--- src/rtl/wb_arb_pkg.sv ---
// Shared types and constants for the two-master Wishbone arbiter.
// Grant encodings are one-hot per master, all-zero when the bus is idle.
package wb_arb_pkg;

  typedef enum logic [1:0] {
    ARB_IDLE   = 2'd0,
    ARB_GRANT0 = 2'd1,
    ARB_GRANT1 = 2'd2
  } arb_state_t;

  localparam logic [1:0] GRANT_NONE = 2'b00;
  localparam logic [1:0] GRANT_M0   = 2'b01;
  localparam logic [1:0] GRANT_M1   = 2'b10;

endpackage

--- src/rtl/wb_timeout_watchdog.sv ---
// Bus-stall watchdog: counts cycles with an active request and no slave response,
// and fires once the count reaches TIMEOUT_CYCLES (0 disables it).
module wb_timeout_watchdog #(
  parameter int TIMEOUT_CYCLES = 255
) (
  input  logic clk,
  input  logic rst,
  input  logic active,
  input  logic resp,
  input  logic clear,
  output logic fire
);

  localparam int CW = (TIMEOUT_CYCLES > 0) ? $clog2(TIMEOUT_CYCLES + 1) : 1;

  generate
    if (TIMEOUT_CYCLES == 0) begin : g_off
      logic unused_inputs;
      assign unused_inputs = &{1'b0, clk, rst, active, resp, clear};
      assign fire = 1'b0;
    end else begin : g_on
      logic [CW-1:0] count_reg;

      // A response in the limit cycle wins over the timeout.
      assign fire = active && !resp && (count_reg == CW'(TIMEOUT_CYCLES));

      always_ff @(posedge clk or posedge rst) begin
        if (rst) begin
          count_reg <= '0;
        end else if (clear || !active || resp || fire) begin
          count_reg <= '0;
        end else begin
          count_reg <= count_reg + 1'b1;
        end
      end
    end
  endgenerate

endmodule

--- src/rtl/wb_arbiter_2.sv ---
// Two-master round-robin Wishbone arbiter with cycle-locked grants and a
// watchdog that aborts stalled transfers with err.
module wb_arbiter_2
  import wb_arb_pkg::*;
#(
  parameter int DATA_WIDTH     = 32,
  parameter int ADDR_WIDTH     = 32,
  parameter int SELECT_WIDTH   = DATA_WIDTH / 8,
  parameter int TIMEOUT_CYCLES = 255
) (
  input  logic                    clk,
  input  logic                    rst,
  input  logic [ADDR_WIDTH-1:0]   wb_m0_adr_i,
  input  logic [DATA_WIDTH-1:0]   wb_m0_dat_i,
  output logic [DATA_WIDTH-1:0]   wb_m0_dat_o,
  input  logic                    wb_m0_we_i,
  input  logic                    wb_m0_stb_i,
  input  logic                    wb_m0_cyc_i,
  input  logic [SELECT_WIDTH-1:0] wb_m0_sel_i,
  output logic                    wb_m0_ack_o,
  output logic                    wb_m0_err_o,
  output logic                    wb_m0_rty_o,
  input  logic [ADDR_WIDTH-1:0]   wb_m1_adr_i,
  input  logic [DATA_WIDTH-1:0]   wb_m1_dat_i,
  output logic [DATA_WIDTH-1:0]   wb_m1_dat_o,
  input  logic                    wb_m1_we_i,
  input  logic                    wb_m1_stb_i,
  input  logic                    wb_m1_cyc_i,
  input  logic [SELECT_WIDTH-1:0] wb_m1_sel_i,
  output logic                    wb_m1_ack_o,
  output logic                    wb_m1_err_o,
  output logic                    wb_m1_rty_o,
  output logic [ADDR_WIDTH-1:0]   wb_s_adr_o,
  output logic [DATA_WIDTH-1:0]   wb_s_dat_o,
  input  logic [DATA_WIDTH-1:0]   wb_s_dat_i,
  output logic                    wb_s_we_o,
  output logic                    wb_s_stb_o,
  output logic                    wb_s_cyc_o,
  output logic [SELECT_WIDTH-1:0] wb_s_sel_o,
  input  logic                    wb_s_ack_i,
  input  logic                    wb_s_err_i,
  input  logic                    wb_s_rty_i,
  output logic [1:0]              grant_o,
  output logic                    timeout_o
);

  arb_state_t state_reg, state_next;
  logic       last_grant_reg, last_grant_next;
  logic [1:0] grant_reg, grant_next;
  logic       arb_en;
  logic       active, resp, fire;

  // Arbitration only happens when idle or when the owner has dropped cyc.
  always_comb begin
    state_next      = state_reg;
    last_grant_next = last_grant_reg;
    grant_next      = grant_reg;
    arb_en = (state_reg == ARB_IDLE) ||
             (state_reg == ARB_GRANT0 && !wb_m0_cyc_i) ||
             (state_reg == ARB_GRANT1 && !wb_m1_cyc_i);
    if (arb_en) begin
      if (wb_m0_cyc_i && (!wb_m1_cyc_i || last_grant_reg)) begin
        state_next      = ARB_GRANT0;
        last_grant_next = 1'b0;
        grant_next      = GRANT_M0;
      end else if (wb_m1_cyc_i) begin
        state_next      = ARB_GRANT1;
        last_grant_next = 1'b1;
        grant_next      = GRANT_M1;
      end else begin
        state_next = ARB_IDLE;
        grant_next = GRANT_NONE;
      end
    end
  end

  always_ff @(posedge clk or posedge rst) begin
    if (rst) begin
      state_reg      <= ARB_IDLE;
      last_grant_reg <= 1'b1;
      grant_reg      <= GRANT_NONE;
    end else begin
      state_reg      <= state_next;
      last_grant_reg <= last_grant_next;
      grant_reg      <= grant_next;
    end
  end

  assign active = (state_reg == ARB_GRANT0) ? (wb_m0_cyc_i && wb_m0_stb_i) :
                  (state_reg == ARB_GRANT1) ? (wb_m1_cyc_i && wb_m1_stb_i) : 1'b0;
  assign resp   = wb_s_ack_i || wb_s_err_i || wb_s_rty_i;

  wb_timeout_watchdog #(
    .TIMEOUT_CYCLES(TIMEOUT_CYCLES)
  ) u_watchdog (
    .clk   (clk),
    .rst   (rst),
    .active(active),
    .resp  (resp),
    .clear (state_next != state_reg),
    .fire  (fire)
  );

  always_comb begin
    wb_s_adr_o  = '0;
    wb_s_dat_o  = '0;
    wb_s_sel_o  = '0;
    wb_s_we_o   = 1'b0;
    wb_s_stb_o  = 1'b0;
    wb_s_cyc_o  = 1'b0;
    wb_m0_ack_o = 1'b0;
    wb_m0_err_o = 1'b0;
    wb_m0_rty_o = 1'b0;
    wb_m1_ack_o = 1'b0;
    wb_m1_err_o = 1'b0;
    wb_m1_rty_o = 1'b0;
    unique case (state_reg)
      ARB_GRANT0: begin
        wb_s_adr_o  = wb_m0_adr_i;
        wb_s_dat_o  = wb_m0_dat_i;
        wb_s_sel_o  = wb_m0_sel_i;
        wb_s_we_o   = wb_m0_we_i;
        wb_s_stb_o  = wb_m0_stb_i && !fire;
        wb_s_cyc_o  = wb_m0_cyc_i && !fire;
        wb_m0_ack_o = wb_s_ack_i;
        wb_m0_err_o = wb_s_err_i || fire;
        wb_m0_rty_o = wb_s_rty_i;
      end
      ARB_GRANT1: begin
        wb_s_adr_o  = wb_m1_adr_i;
        wb_s_dat_o  = wb_m1_dat_i;
        wb_s_sel_o  = wb_m1_sel_i;
        wb_s_we_o   = wb_m1_we_i;
        wb_s_stb_o  = wb_m1_stb_i && !fire;
        wb_s_cyc_o  = wb_m1_cyc_i && !fire;
        wb_m1_ack_o = wb_s_ack_i;
        wb_m1_err_o = wb_s_err_i || fire;
        wb_m1_rty_o = wb_s_rty_i;
      end
      default: ;
    endcase
  end

  // Read data is broadcast, but held at zero during reset like every other output.
  assign wb_m0_dat_o = rst ? '0 : wb_s_dat_i;
  assign wb_m1_dat_o = rst ? '0 : wb_s_dat_i;
  assign grant_o     = grant_reg;
  assign timeout_o   = fire;

endmodule

--- config.mk ---
export PLATFORM = ihp-sg13g2
export DESIGN_NAME = wb_arbiter_2
export DESIGN_NICKNAME = d
export VERILOG_FILES = /design/src/rtl/wb_arb_pkg.sv /design/src/rtl/wb_timeout_watchdog.sv /design/src/rtl/wb_arbiter_2.sv
export SDC_FILE = /design/constraint.sdc
export NUM_CORES = 1
export LEC_CHECK = 0
export BUFFER_PORTS_ARGS = -buffer_cell sg13g2_buf_2
export CORE_UTILIZATION = 32
export DETAILED_ROUTE_END_ITERATION = 6
export GPL_ROUTABILITY_DRIVEN = 0
export PLACE_DENSITY = 0.84
export SYNTH_ARGS = -nofsm -noshare
export SYNTH_HDL_FRONTEND = slang
export SYNTH_SLANG_ARGS = --single-unit
export TNS_END_PERCENT = 50
--- constraint.sdc ---
create_clock -name clk -period 0.9 [get_ports clk]
set_input_delay 0.045 -clock clk [delete_from_list [all_inputs] [get_ports clk]]
set_output_delay 0.045 -clock clk [all_outputs]
set_load 0.01 [all_outputs]
Word-level counts from Yosys, hierarchy flattened:

Cells that the tools add are included.

* bits in registers: 13
* latch bits: 0
* bits in writable memories: 0
* memories kept: 0
* bits of input ports: 179
* memory bits (read-only): 0

* divide/modulo/power cells: 0
* bitwise gates (word level): 0
* order comparisons: 0
* add/sub/neg operators: 1
* shifts and indexed selects: 0
* multiplexer cells: 21
* reduce and logical (&&, ||, !) cells: 28
* multipliers: 0
* eq/ne operators: 4

Operators with widths (count)
* one-hot mux 32 bit (2 select lines): 2
* 2-to-1 mux 32 bit: 1
* logical AND 1 bit: 11
* 2-to-1 mux 1 bit: 10
* logical OR 1 bit: 9
* adder 8 x 1 -> 8 bit, second input constant: 1
* == test 8 bit, second input constant: 1
* 2-to-1 mux 8 bit: 1
* one-hot mux 4 bit (2 select lines): 1
* 2-to-1 mux 2 bit: 3
* one-hot mux 1 bit (2 select lines): 3
* logical NOT 1 bit: 5
* == test 2 x 1 -> 1 bit, second input constant: 1
* == test 2 bit, second input constant: 1
* logical NOT 2 bit: 1
* != test 2 bit: 1
* AND reduction 2 bit: 1
* nonzero test 2 bit: 1

Longest topological paths before layout:

Gate-level depths: netlist of run 1.

* depth after elaboration: 10
* depth in mapped cells: 6

Cells and area by module:

Synthesis of run 1 repeated with hierarchy kept, for this count alone.

* cell total of the unflattened synthesis: 316
* area, all modules: 3306.8 um^2

By module, submodules not included
* wb_arbiter_2: cells an instance 275, area an instance 2595.5 um^2, times used 1
* wb_timeout_watchdog: cells an instance 41, area an instance 711.2 um^2, times used 1

Worst setup path after synthesis of run 1:

Ideal clock, no wire load.

* path type: register -> output
* start point: register u_watchdog.g_on.count_reg[0]
* end point: output wb_m0_err_o
* stages on the path, launching flop included: 5
* arrival: 0.850 ns
* required time: 0.855 ns
* path buffers: 0
* slack: 0.005 ns
* path through: dfrbpq_1 > and4_2 > nand4_1 > or3_1 > a21oi_1

* longest elaborated chain between the ends: 4

Ends and longest elaborated chain
* from (decl): RTL line wb_timeout_watchdog.sv:22 `logic [CW-1:0] count_reg;`
* from (signal assigned): RTL line wb_timeout_watchdog.sv:33 `count_reg <= count_reg + 1'b1;`
* == test 8 bit: RTL line wb_timeout_watchdog.sv:25 `assign fire = active && !resp && (count_reg == CW'(TIMEOUT_CYCLES));`
* logical AND 1 bit: RTL line wb_timeout_watchdog.sv:25
* logical OR 1 bit: RTL line wb_arbiter_2.sv:126 `wb_m0_err_o = wb_s_err_i || fire;`
* 2-to-1 mux 1 bit: RTL line wb_arbiter_2.sv:117 `unique case (state_reg)`
* to (decl): RTL line wb_arbiter_2.sv:21 `output logic wb_m0_err_o,`

No other way between the ends.

Worst setup path after layout of run 1:

* start point: register state_reg[1]
* end point: output wb_s_dat_o[29]

* longest elaborated chain between the ends: 2
* elaborated cells on any way between the ends: 3

Ends and longest elaborated chain
* from (decl): RTL line wb_arbiter_2.sv:47 `arb_state_t state_reg, state_next;`
* from (signal assigned): RTL line wb_arbiter_2.sv:83 `state_reg <= state_next;`
* == test 2 bit / == test 2 x 1 -> 1 bit (equally long branches): RTL line wb_arbiter_2.sv:117
* one-hot mux 32 bit (2 select lines) (*): RTL line wb_arbiter_2.sv:117
* to (decl): RTL line wb_arbiter_2.sv:34 `output logic [DATA_WIDTH-1:0] wb_s_dat_o,`

Mark *: on every way between the ends. The rest lies on a longest branch, timed or not.

==> results of run 1 <==
routing by layer:
layer / vias to the layer above / wire length, µm / track usage (%)
Metal1: 1676 / - / -
Metal5: - / 122 / 0
Metal2: 1725 / 9000 / 31.8
Metal3: 320 / 10900 / 23.9
Metal4: 22 / 2040 / 1.20
cells by family (layout without fill, tap and decap cells):
logic type	count (synthesis)	count (layout)	synth area share, %
muxes	1	1	0.575
and+or+nand+nor	75	75	21.3
xor gates and xnor gates	7	7	3.22
buffers and inverters	131	469	25.9
DFF	13	13	20.2
AOI/OAI and AO/OA	86	86	28.8
power groups by stage:
stage | clock, mW | combinational, mW | sequential, mW
2_1_floorplan | 0 | 1.73 | 0.958
3_3_place_gp | 0 | 3.62 | 0.963
3_5_place_dp | 0 | 3.71 | 0.974
4_1_cts | 0.251 | 4.85 | 0.968
5_1_grt | 0.272 | 5.99 | 0.975
6_report | 0.246 | 5.74 | 0.968
placed cells by master (no fill, tap or decap):
cell type,count
and3_1,1
mux2_1,1
xor2_1,5
buf_1,30
nor2_1,11
or2_1,1
a21oi_2,3
nand2b_1,2
nor2b_1,33
buf_2,324
buf_16,18
dfrbpq_2,2
a21oi_1,6
buf_4,5
nor2b_2,1
and4_2,1
inv_2,2
nor2_2,1
inv_1,75
and2_1,6
dfrbpq_1,11
xnor2_1,2
nand2_1,8
nand3b_1,2
buf_8,15
nand4_1,1
or3_1,2
nand3_1,3
a22oi_1,72
o21ai_1,5
nor3_1,2
worst reg2reg max path: cells and delay by family, from the launching register on:
family | cells | stage delay (ps)
flops | 1 | 220
simple gates | 3 | 300
buf+inv | 2 | 200
compound gates | 1 | 90
timing repair:
| action | CTS | global route |
|---|---|---|
| setup buffers | 7 | 13 |
| pin swaps | 63 | 54 |
| endpoints found under the setup margin | 84 | 89 |
| gates resized for setup | 65 | 22 |
| cloned | 0 | 0 |
per-stage QoR:
| stage | setup TNS [ps] | instance area [µm²] | setup WS [ps] | power, mW |
|---|---|---|---|---|
| global route | -20050 | 7190 | -367 | 7.23 |
| CTS | -8170 | 6840 | -217 | 6.07 |
| finish | -16060 | 7190 | -331 | 6.95 |
| detailed placement | -2880 | 6140 | -93.5 | 4.68 |
| global placement | -735 | 6140 | -40.6 | 4.59 |
| floorplan | 0 | 3160 | 4.73 | 2.69 |
final cells by class:
| cell class | instances | area, µm² |
|---|---|---|
| multi-input cells | 169 | 1730 |
| clock inverters | 1 | 5.44 |
| flip-flops and latches | 13 | 640 |
| fillers | 355 | 2160 |
| inverters | 76 | 417 |
| clock buffers | 3 | 43.5 |
| repair buffers | 389 | 4360 |
worst min path at each step:
stage                 from                endpoint  slack, ps  depth (start not counted)
6_report       wb_m0_cyc_i  state_reg[0]$_DFF_PP0_         70                          3
5_1_grt        wb_m0_cyc_i  state_reg[0]$_DFF_PP0_         80                          3
4_1_cts        wb_m0_cyc_i  state_reg[0]$_DFF_PP0_         70                          3
3_5_place_dp   wb_m0_cyc_i  state_reg[0]$_DFF_PP0_        250                          3
3_3_place_gp   wb_m0_cyc_i  state_reg[0]$_DFF_PP0_        240                          3
2_1_floorplan  wb_m1_cyc_i  state_reg[1]$_DFF_PP0_        160                          2
==> metrics.txt, run 1 <==
status=complete, but fails checks; failing checks=setup timing; CTS Sinks=13; final setup violation count=84; net count after synthesis=492; Most Frequent Cell on Critical Path=buf_1; crit path to=wb_s_dat_o[29]; largest net degree at the start of global routing=9; PnR worst setup slack=-331 ps; Power Density=967 nW/µm²; CTS Hold Buffers Added=0; sequential power share=13.9%; All-Layer GR Usage=14.0%; average wire per standard cell=33.9 µm; critical path fanouts, max=8; Tap Count=0; P_sw=2.75 mW; Core Region=9340 µm²; Worst path slowest cell=dfrbpq_2; Fin. Hold Viols=0; Worst Path Buf+Inv=6; Clock Latency Late Sink=170 ps; Max VDD drop=18.2 mV; Area Overhead vs Synth=128%; Achievable Freq=0.812 GHz; max_slew headroom=92.4%; list of most frequent post-synthesis cells=inv_1, a22oi_1, buf_1; Max Root-Sink Buffers=2; clock buffer count from CTS=3; CP Cell Sequence=buf_1, nor2b_2, buf_1, buf_1, buf_8, a22oi_1, inv_1, buf_2; R2R depth=6; Clk network pwr share=3.5%; root buffer cell=buf_4; Cells after Synth=313; max-fanout violation count=0; Vias=3743; H-tree depth=1; Ports=323; Placed Cells incl. Taps=630; Die Ht=134 µm; fin. max-slew vios=0; Worst R2R Start=state_reg[0]$_DFF_PP0_; fin nets=831; starting density of the core=33.8%; top area cells in the synthesized netlist=a22oi_1, dfrbpq_1, inv_1; Most used DFF post-synth=dfrbpq_1; Via density=5.75; CP startpoint kind=flip-flop; total wire length=22100 µm; Post-Layout Cell Count=651; post-route minimum period=1230 ps; 1st-pass router iterations=4; die width=134 µm; DR iter-0 viols=340; Synth Cell Area=3160 µm²; sequential area share after synthesis=20.2%; vias in the first global route=3309; Cell Int Power=4.20 mW; post-route ant nets=0; Arrival @ worst endpoint=1190 ps; R2R Setup Slk=-30 ps; Yosys Warn Count=1; Critical Path Source=state_reg[1]$_DFF_PP0_; std cell rows=25; Req. time, crit path=850 ps; CTS tree=built; half-perimeter wire length after detailed placement=16800 µm; worst min-delay path category=in2reg; worst clock skew=3.07 ps; Max Cap Viol=0; CTS clk-pin slew, worst paths=50 ps; hold slack=71.3 ps; DRC viols=0; Largest register FFs=8; Leak=236 nW; r2r endpoint=u_watchdog.g_on.count_reg[3]$_DFF_PP0_; syn_area_per_cell=10.1 µm²; Port Buf Inserts=322; fin util=76.9%; area leader, netlist=a22oi_1; first-pass GRT wire length=27200 µm; Worst-Margin Slew=190 ps; slowest cell delay on critical path=200 ps; diode count=0; Synth top area share=24.8%; count leader, synth=inv_1; kind of critical path=reg2out; period utilization=137%; initial antenna violation count=0; Worst setup EP type=output pin; die area=18000 µm²; RSZ-0062 raised after global routing=yes; synth unique cells=24; Sw Ratio=39.5%; crit-path leading delay family=buffers and inverters; share of cells above drive strength 1=57.1%; stages on the worst setup path=8; grt ovf=0; #FFs+latches synth=13; combinational fraction of design power=82.5%
(Power assumes the default switching activity.)
==> run 2: changes to the inputs <==
--- a/config.mk
+++ b/config.mk
@@ -10,6 +10,7 @@
 export DETAILED_ROUTE_END_ITERATION = 6
 export GPL_ROUTABILITY_DRIVEN = 0
 export PLACE_DENSITY = 0.84
+export RECOVER_POWER = 25
 export SYNTH_ARGS = -nofsm -noshare
 export SYNTH_HDL_FRONTEND = slang
 export SYNTH_SLANG_ARGS = --single-unit
==> run 2 against run 1 <==
  * Combinational power is essentially flat
  * Critical endpoint is now wb_s_dat_o[31]
  * Sequential share of layout area is essentially flat
  * Critical path depth is the same
  * The flow still finishes with violations (setup timing)
  * Worst setup slack gained 5.6 ps
  * Cell count is the same
  * Register-to-register slack is essentially flat
==> metrics.txt, run 2 (synthesized netlist as in run 1, its figures left out) <==
Vias=3748 (+0.13%); routed wl Metal4=2080 µm (+2.3%); kind of critical path=reg2out; Leak=235 nW (-0.21%); worst min-delay path category=in2reg; PnR worst setup slack=-326 ps (+5.60 ps); RSZ-0062 raised after global routing=yes; die width=134 µm (unchanged); Core Region=9340 µm² (unchanged); CTS Hold Buffers Added=0 (unchanged); Arrival @ worst endpoint=1180 ps (about the same); Worst-Margin Slew=201 ps (+11.1 ps); Via density=5.76 (+0.13%); half-perimeter wire length after detailed placement=16800 µm (unchanged); Hold Path Stages=3 (unchanged); CTS clk-pin slew, worst paths=50 ps (about the same); R2R depth=6 (unchanged); Achievable Freq=0.816 GHz (+0.46%); status=complete, but fails checks; final setup violation count=84 (unchanged); max_slew headroom=92.0% (-0.44 points); Register Area=640 µm² (unchanged); Critical Path Source=state_reg[1]$_DFF_PP0_; Req. time, crit path=850 ps (about the same); share of cells above drive strength 1=55.6% (-1.5 points); average wire per standard cell=33.9 µm (-0.14%); Die Ht=134 µm (unchanged); area of the multi-input gates=1730 µm² (unchanged); worst clock skew=3.07 ps (-0.0000300 ps); Clock Latency Late Sink=170 ps (about the same); GR Layer Usage Metal2=31.8% (unchanged); total wire length=22000 µm (-0.14%); Ports=323 (unchanged); max-fanout violation count=0 (unchanged); CTS tree=built; largest net degree at the start of global routing=9 (unchanged); Area Overhead vs Synth=127%; std cell rows=25 (unchanged); fin util=76.6% (-0.35 points); first-pass GRT wire length=27200 µm (unchanged); GR Layer Usage Metal3=23.9% (unchanged); starting density of the core=33.8% (unchanged); CTS Sinks=13 (unchanged); post-route ant nets=0 (unchanged); post-route minimum period=1230 ps (-5.60 ps); Largest register FFs=8 (unchanged); fin nets=831 (unchanged); initial antenna violation count=0 (unchanged); period utilization=136% (-0.62 points); Power Density=969 nW/µm² (+0.20%); Max VDD drop=18.1 mV (-0.59%); worst slack, placed=-93.5 ps (unchanged); Fin. Hold Viols=0 (unchanged); die area=18000 µm² (unchanged); hold slack=70.9 ps (-0.334 ps); CP startpoint kind=flip-flop; DRT Metal2 WL=8910 µm (-1.0%); Max Root-Sink Buffers=2 (unchanged); critical path fanouts, max=5 (-3); DRC viols=0 (unchanged); most common cell after layout, fill and taps aside=buf_2; Tap Count=0 (unchanged); Metal3 WL post-DR=10900 µm (unchanged); H-tree depth=1 (unchanged); root buffer cell=buf_4; Fin Setup TNS=-15800 ps (+256 ps); fin. max-slew vios=0 (unchanged); R2R Setup Slk=-30 ps (about the same); Worst setup EP type=output pin; most frequent cells in the layout=buf_2, inv_1, a22oi_1; grt ovf=0 (unchanged); Worst R2R Start=state_reg[0]$_DFF_PP0_; All-Layer GR Usage=14.0% (unchanged); Port Buf Inserts=322 (unchanged); 1st-pass router iterations=4 (unchanged); fill cell count=364 (+2.5%); Max Cap Viol=0 (unchanged); failing checks=setup timing; busiest layer in global routing=Metal2; vias in the first global route=3309 (unchanged); r2r endpoint=u_watchdog.g_on.count_reg[3]$_DFF_PP0_; Metal4 GRT Util=1.20% (unchanged); diode count=0 (unchanged); clock buffer count from CTS=3 (unchanged); DR iter-0 viols=363 (+6.8%); crit path to=wb_s_dat_o[31]
-- run 2: how the worst min path moves through the flow --
stage                                         to  slack [ps]   startpoint
after global routing      state_reg[0]$_DFF_PP0_          80  wb_m0_cyc_i
after CTS                 state_reg[0]$_DFF_PP0_          70  wb_m0_cyc_i
after detailed placement  state_reg[0]$_DFF_PP0_         250  wb_m0_cyc_i
after floorplan           state_reg[1]$_DFF_PP0_         160  wb_m1_cyc_i
final                     state_reg[0]$_DFF_PP0_          70  wb_m0_cyc_i
after global placement    state_reg[0]$_DFF_PP0_         240  wb_m0_cyc_i
-- run 2: layout make-up --
cell class / count / share of cell area, %
multi-input combinational: 169 / 24.1
inverter: 76 / 5.83
clock inverter: 1 / 0.0761
sequential: 13 / 8.95
clock buffer: 3 / 0.609
timing repair buffer: 389 / 60.4
-- run 2: power breakdown --
part | internal [mW] | total, mW | switching (mW)
Combinational | 3.16 | 5.72 | 2.56
Sequential | 0.914 | 0.967 | 0.0539
Clock | 0.126 | 0.246 | 0.120
Total | 4.20 | 6.93 | 2.74
-- run 2: metal layers --
layer / share of wire [%] / up-vias
Metal1: - / 1677
Metal2: 40 / 1730
Metal3: 49 / 318
Metal4: 9.5 / 23
Metal5: 0.61 / -
-- run 2: per-stage QoR --
step / cell area, µm² / std cells / total power, mW
finish: 7160 / 651 / 6.93
global route: 7160 / 651 / 7.22
CTS: 6840 / 641 / 6.07
detailed placement: 6140 / 630 / 4.68
global placement: 6140 / 630 / 4.59
floorplan: 3160 / 313 / 2.69
-- run 2: critical path, cell delays in order, from the launching register on --
cell	delay, ps
dfrbpq_2	200
buf_1	80
nor2b_2	130
buf_8	130
buf_16	80
buf_1	90
a22oi_1	110
inv_1	80
buf_2	110
-- run 2: timing repair --
| item | 4_1_cts | 5_1_grt |
|---|---|---|
| endpoints found under the setup margin | 84 | 89 |
| pin swaps | 63 | 54 |
| gates resized for setup | 65 | 22 |
| cloned | 0 | 0 |
| setup buffers | 7 | 13 |
==> run 3: changes to the inputs <==
==> constraint.sdc (replaced) <==
create_clock -name clk -period 1.4 [get_ports clk]
set_input_delay 0.07 -clock clk [delete_from_list [all_inputs] [get_ports clk]]
set_output_delay 0.07 -clock clk [all_outputs]
set_load 0.01 [all_outputs]
==> run 3 against run 2 <==
  * The run now ends clean
  * Flip-flop and latch count is the same
  * Die area unchanged
  * Cell count down 5.1%
  * Worst setup slack better by 440 ps
  * Critical path depth is the same
  * Clock power fell by 36%
  * Routed wire length shrank 19%
  * First-iteration DRC count down 36%
  * Total power is 56% lower
  * Largest power group unchanged
  * Highest routed layer unchanged
==> metrics.txt, run 3 (synthesized netlist as in run 1, its figures left out) <==
fin. max-slew vios=0 (unchanged); Ports=323 (unchanged); std cell rows=25 (unchanged); grt ovf=0 (unchanged); CTS tree=built; critical path fanouts, max=8 (+3); CTS Hold Buffers Added=0 (unchanged); Worst Path Buf+Inv=6 (unchanged); GR Layer Usage Metal2=26.6% (-5.1 points); All-Layer GR Usage=12.4% (-1.6 points); kind of critical path=reg2out; Achievable Freq=0.780 GHz; post-route ant nets=0 (unchanged); post-route minimum period=1280 ps; combinational fraction of design power=74.7% (-7.8 points); Sw Ratio=44.6% (+5.1 points); Max Cap Viol=0 (unchanged); clock buffer count from CTS=3 (unchanged); total wire length=17900 µm (-19%); Vias=3140 (-16%); CP Cell Sequence=inv_1, nor2_2, buf_2, buf_2, buf_2, a22oi_1, inv_1, buf_2; Metal4 GRT Util=0.469% (-0.73 points); Max VDD drop=5.37 mV (-70%); Largest register FFs=8 (unchanged); Fin. Hold Viols=0 (unchanged); 1st-pass router iterations=4 (unchanged); H-tree depth=1 (unchanged); Worst setup EP type=output pin; dpl cell area=5930 µm² (-3.5%); Leak=254 nW (+8.1%); RSZ-0062 raised after global routing=no; Max Root-Sink Buffers=2 (unchanged); GR Layer Usage Metal3=22.8% (-1.1 points); Fin Setup TNS=0 ps (+15800 ps); Power Density=514 nW/µm² (-47%); Port Buf Inserts=322 (unchanged); Worst path slowest cell=dfrbpq_1; slowest cell delay on critical path=220 ps (+20 ps); DRC viols=0 (unchanged); Area Overhead vs Synth=88.3%; vias in the first global route=3098 (-6.4%); largest net degree at the start of global routing=9 (unchanged); share of cells above drive strength 1=50.2% (-5.4 points); CTS Sinks=13 (unchanged); PostCTS Resize Cnt=0 (-100%); Arrival @ worst endpoint=1210 ps (+30 ps); DR iter-0 viols=232 (-36%); most frequent cells in the layout=buf_2, inv_1, a22oi_1; first-pass GRT wire length=24400 µm (-10%); crit-path leading delay family=buffers and inverters; Worst-Margin Slew=223 ps (+22.5 ps); sequential power share=20.2% (+6.2 points); fin nets=798 (-4.0%); P_sw=1.36 mW (-50%); fill cell count=533 (+46%); period utilization=91.6%; Die Ht=134 µm (unchanged); max_slew headroom=91.1% (-0.90 points); CP startpoint kind=flip-flop; post-CTS setup buffers=0 (-7); half-perimeter wire length after detailed placement=16600 µm (-1.5%); Clk network pwr share=5.2% (+1.6 points); final setup violation count=0 (-100%); Final Cell Area=5950 µm² (-17%); worst clock skew=5.33 ps (+2.25 ps); status=completed; Clock Latency Late Sink=170 ps (about the same); Req. time, crit path=1330 ps (+480 ps); die area=18000 µm² (unchanged); starting density of the core=33.8% (unchanged); average wire per standard cell=29.0 µm (-14%); die width=134 µm (unchanged); Core Region=9340 µm² (unchanged); busiest layer in global routing=Metal2; max-fanout violation count=0 (unchanged); Cell Int Power=1.69 mW (-60%); Most Frequent Cell on Critical Path=buf_2; worst min-delay path category=in2reg; diode count=0 (unchanged); CTS clk-pin slew, worst paths=50 ps (about the same); initial antenna violation count=0 (unchanged); Tap Count=0 (unchanged); root buffer cell=buf_4; most common cell after layout, fill and taps aside=buf_2; Via density=5.08 (-12%)
## run 3: changes by cell type in the layout (fill, tap and decap cells not counted)
cell	before	now
dfrbpq_1	11	13
buf_16	18	0
a21oi_1	6	9
inv_1	75	76
buf_4	5	3
dfrbpq_2	2	0
buf_1	40	54
a21oi_2	3	0
nor2b_2	1	2
inv_2	2	1
buf_8	14	0
nor2b_1	33	32
buf_2	315	302
## run 3: stage by stage
stage,instances,hold slack [ps],utilization [%],setup slack [ps],power (mW)
6_report,618,95.9,63.6,118,3.06
3_3_place_gp,612,268,63.3,282,2.82
4_1_cts,618,86.4,64.0,41.4,3.04
3_5_place_dp,614,275,63.5,233,2.87
2_1_floorplan,313,181,-,480,1.73
5_1_grt,618,110,63.6,2.85,3.28
## run 3: per-layer routing
metal   wire length [µm]  part of all wire [%]  up-vias
Metal5                 7                 0.039        -
Metal4               666                   3.7        2
Metal3              9770                    55      117
Metal2              7470                    42     1409
Metal1                 -                     -     1612
## run 3: area by class of cell
cell class | count | area, µm² | share of cell area, %
Clock buffer | 3 | 43.5 | 0.732
Inverter | 76 | 415 | 6.99
Timing Repair Buffer | 356 | 3130 | 52.7
Clock inverter | 1 | 5.44 | 0.0915
Multi-Input combinational cell | 169 | 1710 | 28.8
Sequential cell | 13 | 637 | 10.7
## run 3: worst min-delay path, cell delays in order
cell     delay, ps
buf_2           80
nand2_1         50
nand2_1         40
## run 3: path summary, 6_finish.rpt
check / startpoint / to / slack [ps] / depth (start not counted)
max: state_reg[1]$_DFF_PP0_ / wb_s_adr_o[27] / 120 / 8
min: wb_m0_cyc_i / state_reg[0]$_DFF_PP0_ / 100 / 3
max reg2reg: state_reg[0]$_DFF_PP0_ / u_watchdog.g_on.count_reg[2]$_DFF_PP0_ / 320 / 5
min reg2reg: u_watchdog.g_on.count_reg[0]$_DFF_PP0_ / u_watchdog.g_on.count_reg[0]$_DFF_PP0_ / 320 / 1
max in group asynchronous: rst / u_watchdog.g_on.count_reg[6]$_DFF_PP0_ / 800 / 3
min in group asynchronous: rst / grant_o[1]$_DFFE_PP0P_ / 310 / 2
## run 3: power groups by stage
stage	logic (mW)	registers [mW]	clock network, mW
2_1_floorplan	1.11	0.616	0
3_3_place_gp	2.21	0.618	0
3_5_place_dp	2.25	0.621	0
4_1_cts	2.26	0.614	0.161
5_1_grt	2.48	0.622	0.175
6_report	2.28	0.617	0.158
